<file path="config.mk">
export PLATFORM = asap7
export DESIGN_NAME = uart_receiver
export DESIGN_NICKNAME = d
export VERILOG_FILES = /design/src/rtl/uart_receiver.sv
export SDC_FILE = /design/constraint.sdc
export NUM_CORES = 1
export LEC_CHECK = 0
export BUFFER_PORTS_ARGS = -buffer_cell BUFx2_ASAP7_75t_R
export CORE_UTILIZATION = 57
export CORNER = TC
export DETAILED_ROUTE_END_ITERATION = 8
export PLACE_DENSITY = 0.78
export SYNTH_ARGS = -nofsm -noshare
export SYNTH_HDL_FRONTEND = slang
export SYNTH_SLANG_ARGS = --single-unit
</file>
<file path="constraint.sdc">
# times in ps, capacitances in fF
create_clock -name sysclk -period 360 [get_ports sysclk]
set_clock_uncertainty 10 [all_clocks]
set_input_delay 0 -clock sysclk [delete_from_list [all_inputs] [get_ports sysclk]]
set_output_delay 0 -clock sysclk [all_outputs]
set_load 2 [all_outputs]
</file>
<file path="src/rtl/uart_receiver.sv">
// 16x-oversampled UART receiver, 8N1 by default or 8E1 when UART_RX_PARITY_EN is defined.
// Byte lands one sysclk after the stop sample; rx_status holds until rx_ack, overrun is sticky.
module uart_receiver #(
  parameter int OVERSAMPLE_DIV = 326
) (
  input  logic       sysclk,
  input  logic       reset,
  input  logic       uart_rx,
  input  logic       rx_ack,
  output logic [7:0] rx_data,
  output logic       rx_status,
  output logic       frame_err,
  output logic       parity_err,
  output logic       overrun
);
  localparam int DW = (OVERSAMPLE_DIV > 1) ? $clog2(OVERSAMPLE_DIV) : 1;
  localparam logic [DW-1:0] DIV_LAST = DW'(OVERSAMPLE_DIV - 1);

  typedef enum logic [2:0] {
    IDLE  = 3'd0,
    START = 3'd1,
    DATA  = 3'd2,
`ifdef UART_RX_PARITY_EN
    PARITY = 3'd3,
`endif
    STOP  = 3'd4
  } state_t;

  logic          meta_q, sync_q, prev_q;
  logic [DW-1:0] div_q, div_d;
  state_t        state_q, state_d;
  logic [3:0]    phase_q, phase_d;
  logic [2:0]    bit_q, bit_d;
  logic [7:0]    shift_q, shift_d;
  logic [7:0]    data_q;
  logic          status_q, ferr_q, ovr_q;
  logic          deliver;
  logic          tick;
`ifdef UART_RX_PARITY_EN
  logic          par_q, par_d, perr_q;
`endif

  assign tick = (div_q == DIV_LAST);

  always_comb begin
    state_d = state_q;
    phase_d = phase_q;
    bit_d   = bit_q;
    shift_d = shift_q;
    deliver = 1'b0;
    div_d   = tick ? '0 : div_q + 1'b1;
`ifdef UART_RX_PARITY_EN
    par_d   = par_q;
`endif
    case (state_q)
      IDLE: begin
        // Restarting the divider on the edge aligns sample ticks to the start bit.
        if (prev_q && !sync_q) begin
          state_d = START;
          div_d   = '0;
          phase_d = '0;
        end
      end
      START: begin
        if (tick) begin
          phase_d = phase_q + 4'd1;
          if (phase_q == 4'd7) begin
            if (sync_q) begin
              state_d = IDLE;
            end else begin
              state_d = DATA;
              phase_d = '0;
              bit_d   = '0;
            end
          end
        end
      end
      DATA: begin
        if (tick) begin
          phase_d = phase_q + 4'd1;
          if (phase_q == 4'd15) begin
            shift_d = {sync_q, shift_q[7:1]};
            bit_d   = bit_q + 3'd1;
            if (bit_q == 3'd7) begin
`ifdef UART_RX_PARITY_EN
              state_d = PARITY;
`else
              state_d = STOP;
`endif
            end
          end
        end
      end
`ifdef UART_RX_PARITY_EN
      PARITY: begin
        if (tick) begin
          phase_d = phase_q + 4'd1;
          if (phase_q == 4'd15) begin
            par_d   = ^{sync_q, shift_q};
            state_d = STOP;
          end
        end
      end
`endif
      STOP: begin
        if (tick) begin
          phase_d = phase_q + 4'd1;
          if (phase_q == 4'd15) begin
            deliver = 1'b1;
            state_d = IDLE;
          end
        end
      end
      default: state_d = IDLE;
    endcase
  end

  always_ff @(posedge sysclk or negedge reset) begin
    if (!reset) begin
      meta_q  <= 1'b1;
      sync_q  <= 1'b1;
      prev_q  <= 1'b1;
      div_q   <= '0;
      state_q <= IDLE;
      phase_q <= '0;
      bit_q   <= '0;
      shift_q <= '0;
    end else begin
      meta_q  <= uart_rx;
      sync_q  <= meta_q;
      prev_q  <= sync_q;
      div_q   <= div_d;
      state_q <= state_d;
      phase_q <= phase_d;
      bit_q   <= bit_d;
      shift_q <= shift_d;
    end
  end

  // A delivery outranks a same-cycle ack, so that ack never counts as an overrun.
  always_ff @(posedge sysclk or negedge reset) begin
    if (!reset) begin
      data_q   <= '0;
      status_q <= 1'b0;
      ferr_q   <= 1'b0;
      ovr_q    <= 1'b0;
    end else if (deliver) begin
      data_q   <= shift_q;
      ferr_q   <= ~sync_q;
      status_q <= 1'b1;
      if (status_q && !rx_ack) ovr_q <= 1'b1;
    end else if (rx_ack) begin
      status_q <= 1'b0;
    end
  end

`ifdef UART_RX_PARITY_EN
  always_ff @(posedge sysclk or negedge reset) begin
    if (!reset) begin
      par_q  <= 1'b0;
      perr_q <= 1'b0;
    end else begin
      par_q <= par_d;
      if (deliver) perr_q <= par_q;
    end
  end
  assign parity_err = perr_q;
`else
  assign parity_err = 1'b0;
`endif

  assign rx_data   = data_q;
  assign rx_status = status_q;
  assign frame_err = ferr_q;
  assign overrun   = ovr_q;
endmodule
</file>
==> flow_summary_export.csv <==
group,metric,value,unit
critical_path,crit_type,"register to register",
timing,grt_setup_unrepaired,"false",
power_and_ir_drop,clockPowerShare,0.188,
timing,slew_violations,0,
timing,max_freq,3.11,GHz
timing,totalNegativeSetupSlack,0,ps
floorplan,initial_core_util,0.596,
floorplan,fp.dieArea,85.7,sq um
power_and_ir_drop,power.total,0.368,mW
place,routabilityCongestion,0.540,
global_routing,grt.total_usage,0.0671,
routing,avgViaCountPerCell,5.86,
cells_and_area,final_core_utilization,0.700,
place,buffer_ports.inserted,14,
synth,synth_ff_type,"DFFASRHQNx1_ASAP7_75t_R",
cts,cts_buffers,5,
cells_and_area,antenna_cells_inserted,0,
timing,transition_time_of_the_tightest_slew_check_pin,164,ps
min_path,worstHoldPathType,"input pin to asynchronous set/reset pin",
cells_and_area,register_area,15.5,sq um
global_routing,grt_pass1_wl,761,um
critical_path,worst_setup_path_start_kind,"register",
routing,detail_route.first_pass.iterations,4,
run_status,outcome,"complete, no violations",
cts,postCtsSetupRepairBufs,0,
routing,drtAntennaViolNets,0,
synth,synth_seq_area_share,0.517,
routing,m4_length,35,um
critical_path,critical_path.max_fanout,10,
floorplan,dieHeight,9.26,um
place,hpwl,314,um
cells_and_area,finalInstanceArea,35.3,sq um
cells_and_area,final_nets,276,
synth,yosysMostFrequentCell,"DFFASRHQNx1_ASAP7_75t_R",
cells_and_area,fillers,283,
power_and_ir_drop,ir_worst_vdd,0.00272,V
power_and_ir_drop,power_frac_seq,0.388,
power_and_ir_drop,power_leakage,24.5,nW
routing,drc_errors,0,
routing,wl_per_cell,1.34,um
critical_path,critPathArrivalTime,348,ps
routing,m2_length,167,um
power_and_ir_drop,pwr_density_cell,10400,nW/um^2
cts,clk_transition_reported_paths,37,ps
power_and_ir_drop,combinationalPowerShare,0.424,
synth,yosysWarnings,1,
synth,syn_inst,204,
job,max_cap_viol_count,0,
critical_path,worst_path_max_delay_cell,"DFFASRHQNx1_ASAP7_75t_R",
synth,synth.avg_cell_area,0.147,sq um
global_routing,pin_count_of_the_biggest_net_entering_global_routing,39,
synth,synthDominantAreaCellType,"DFFASRHQNx1_ASAP7_75t_R",
critical_path,crit_path_frequent_cell,"OR4x1_ASAP7_75t_R",
routing,detail_route.wirelength,434,um
floorplan,floorplan.io_pins,16,
cells_and_area,final_layout_size_suffix_gt1_frac,0.275,
global_routing,first_global_vias,1821,
floorplan,placementRows,26,
floorplan,core_region_area,50.4,sq um
timing,slew_headroom,0.489,
synth,yosys.cell_types.count,28,
routing,detailroute.wirelength.m3,220,um
power_and_ir_drop,sw_ratio,0.409,
global_routing,gr-total-overflow,0,
cts,insertion_delay,53,ps
power_and_ir_drop,intPower,0.218,mW
routing,num_vias,1906,
synth,yosys.area.top_type_share,0.517,
critical_path,cp-end-kind,"register",
critical_path,critPathRequiredTime,386,ps
synth,postSynth.asyncResetShare,1.00,
power_and_ir_drop,netSwitchingPower,0.151,mW
timing,post-route-min-period,321,ps
cells_and_area,fin_cells,325,
cells_and_area,area_delta_synth_final,17.5,%
cts,max-clock-path-buffers,2,
cts,post_cts_resize_count,0,
synth,ys_ff_latch,41,
cts,clock_tree_from_tritoncts,"done",
cts,ctsRootBufferMaster,"BUFx2_ASAP7_75t_R",
floorplan,floorplan.die.width,9.26,um
cells_and_area,multi_input_comb_area,12.3,sq um
timing,final_hold_viol_count,0,
timing,period_utilization_post_route,0.893,
critical_path,cp_cell_sequence,"OR4x1 > OR3x1 > OR4x1 > NAND2x1 > OA21x2",
synth,syn-cell-area,30.0,sq um
routing,detail_route.iter0.violations,43,
place,placedInstanceArea,33.6,sq um
place,post-place-cells,303,
cts,number_of_buffers_added_to_fix_hold_violations_after_cts,14,
synth,synth.top_cells.by_count,"41 x DFFASRHQNx1_ASAP7_75t_R, 25 x INVx1_ASAP7_75t_R, 21 x NAND2x1_ASAP7_75t_R",
routing,dr.max_layer_used,"M5",
cts,tritoncts_num_sinks,41,
critical_path,timing.critical_path.slowest_cell_delay,81,ps
synth,synth_top_cells_by_area,"DFFASRHQNx1_ASAP7_75t_R 52%, NAND2x1_ASAP7_75t_R 6.1%, OA21x2_ASAP7_75t_R 4.4%",
cts,cts-htree-levels,2,
timing,setup_viol,0,
power groups by stage:
stage	logic (mW)	registers (mW)	clock network, mW
2_1_floorplan	0.146	0.142	0
3_3_place_gp	0.151	0.146	0
3_5_place_dp	0.152	0.146	0
4_1_cts	0.155	0.143	0.0701
5_1_grt	0.164	0.145	0.0734
6_report	0.156	0.143	0.0692
logic make-up (layout without fill, tap and decap cells):
group,Yosys count,after routing,synth area share
and+or+nand+nor,82,82,0.251
AOI/OAI and AO/OA,42,42,0.149
DFF,41,41,0.517
buffers and inverters,35,64,0.0684
other,2,42,0.00291
xor gates and xnor gates,2,2,0.0112
layout by cell type (no fill, tap or decap), drive strengths merged:
master	count
OR4	4
OR2	5
OA21	13
AND4	1
AND2	12
NAND2	21
AND5	1
TIEHI	41
NOR3	1
BUF	36
AND3	13
NOR2	11
OR5	1
OR3	12
AO21	9
TIELO	1
XNOR2	1
XOR2	1
OAI21	4
INV	28
OA211	4
AOI21	11
DFFASRHQN	41
AO22	1
registers in the layout, summed over array words and instances, names as in the netlist:
signal / flops
div_q: 9
rx_data: 8
shift_q: 8
phase_q: 4
bit_q: 3
state_q: 3
frame_err: 1
meta_q: 1
overrun: 1
prev_q: 1
rx_status: 1
sync_q: 1
worst paths after layout:
kind | from | to | slack, ps | cells after the start
worst max-delay path | div_q[0]$_DFF_PN0_ | bit_q[0]$_DFFE_PN0P_ | 39 | 5
worst min-delay path | reset | prev_q$_DFF_PN1_ | 4 | 6
worst max register to register | div_q[0]$_DFF_PN0_ | bit_q[0]$_DFFE_PN0P_ | 39 | 5
worst min register to register | meta_q$_DFF_PN1_ | sync_q$_DFF_PN1_ | 36 | 1
max in group asynchronous | reset | bit_q[1]$_DFFE_PN0P_ | 259 | 6
min in group sysclk | rx_ack | overrun$_DFFE_PN0P_ | 5 | 6
final cells by class:
type	instances	share of cell area
Clock inverter	1	0.00207
Tie cell	42	0.0521
Inverter	27	0.0347
Tap cell	52	0.0430
Sequential cell	41	0.440
Multi-Input combinational cell	126	0.350
Clock buffer	7	0.0174
Timing Repair Buffer	29	0.0603
metrics by stage:
stage                     setup WS, ps  hold WS [ps]
after floorplan                   76.6         -36.7
after global placement            50.9         -4.51
after detailed placement          47.7         -4.39
after CTS                         40.3          2.59
after global routing              32.2          2.90
final                             38.6          4.19
routing by layer:
layer,vias up,global-route usage
M1,756,-
M2,1040,0.157
M3,99,0.134
M4,11,0.0203
M5,0,0.0168
M6,0,0
M7,-,0
worst max-delay path: cells and delay by family (launching register included):
| family | cells | cell delay (ps) |
|---|---|---|
| and+or+nand+nor | 4 | 188 |
| AOI/OAI and AO/OA | 1 | 25 |
| DFF | 1 | 81 |
Note: power is estimated with default switching activity, not from simulation.
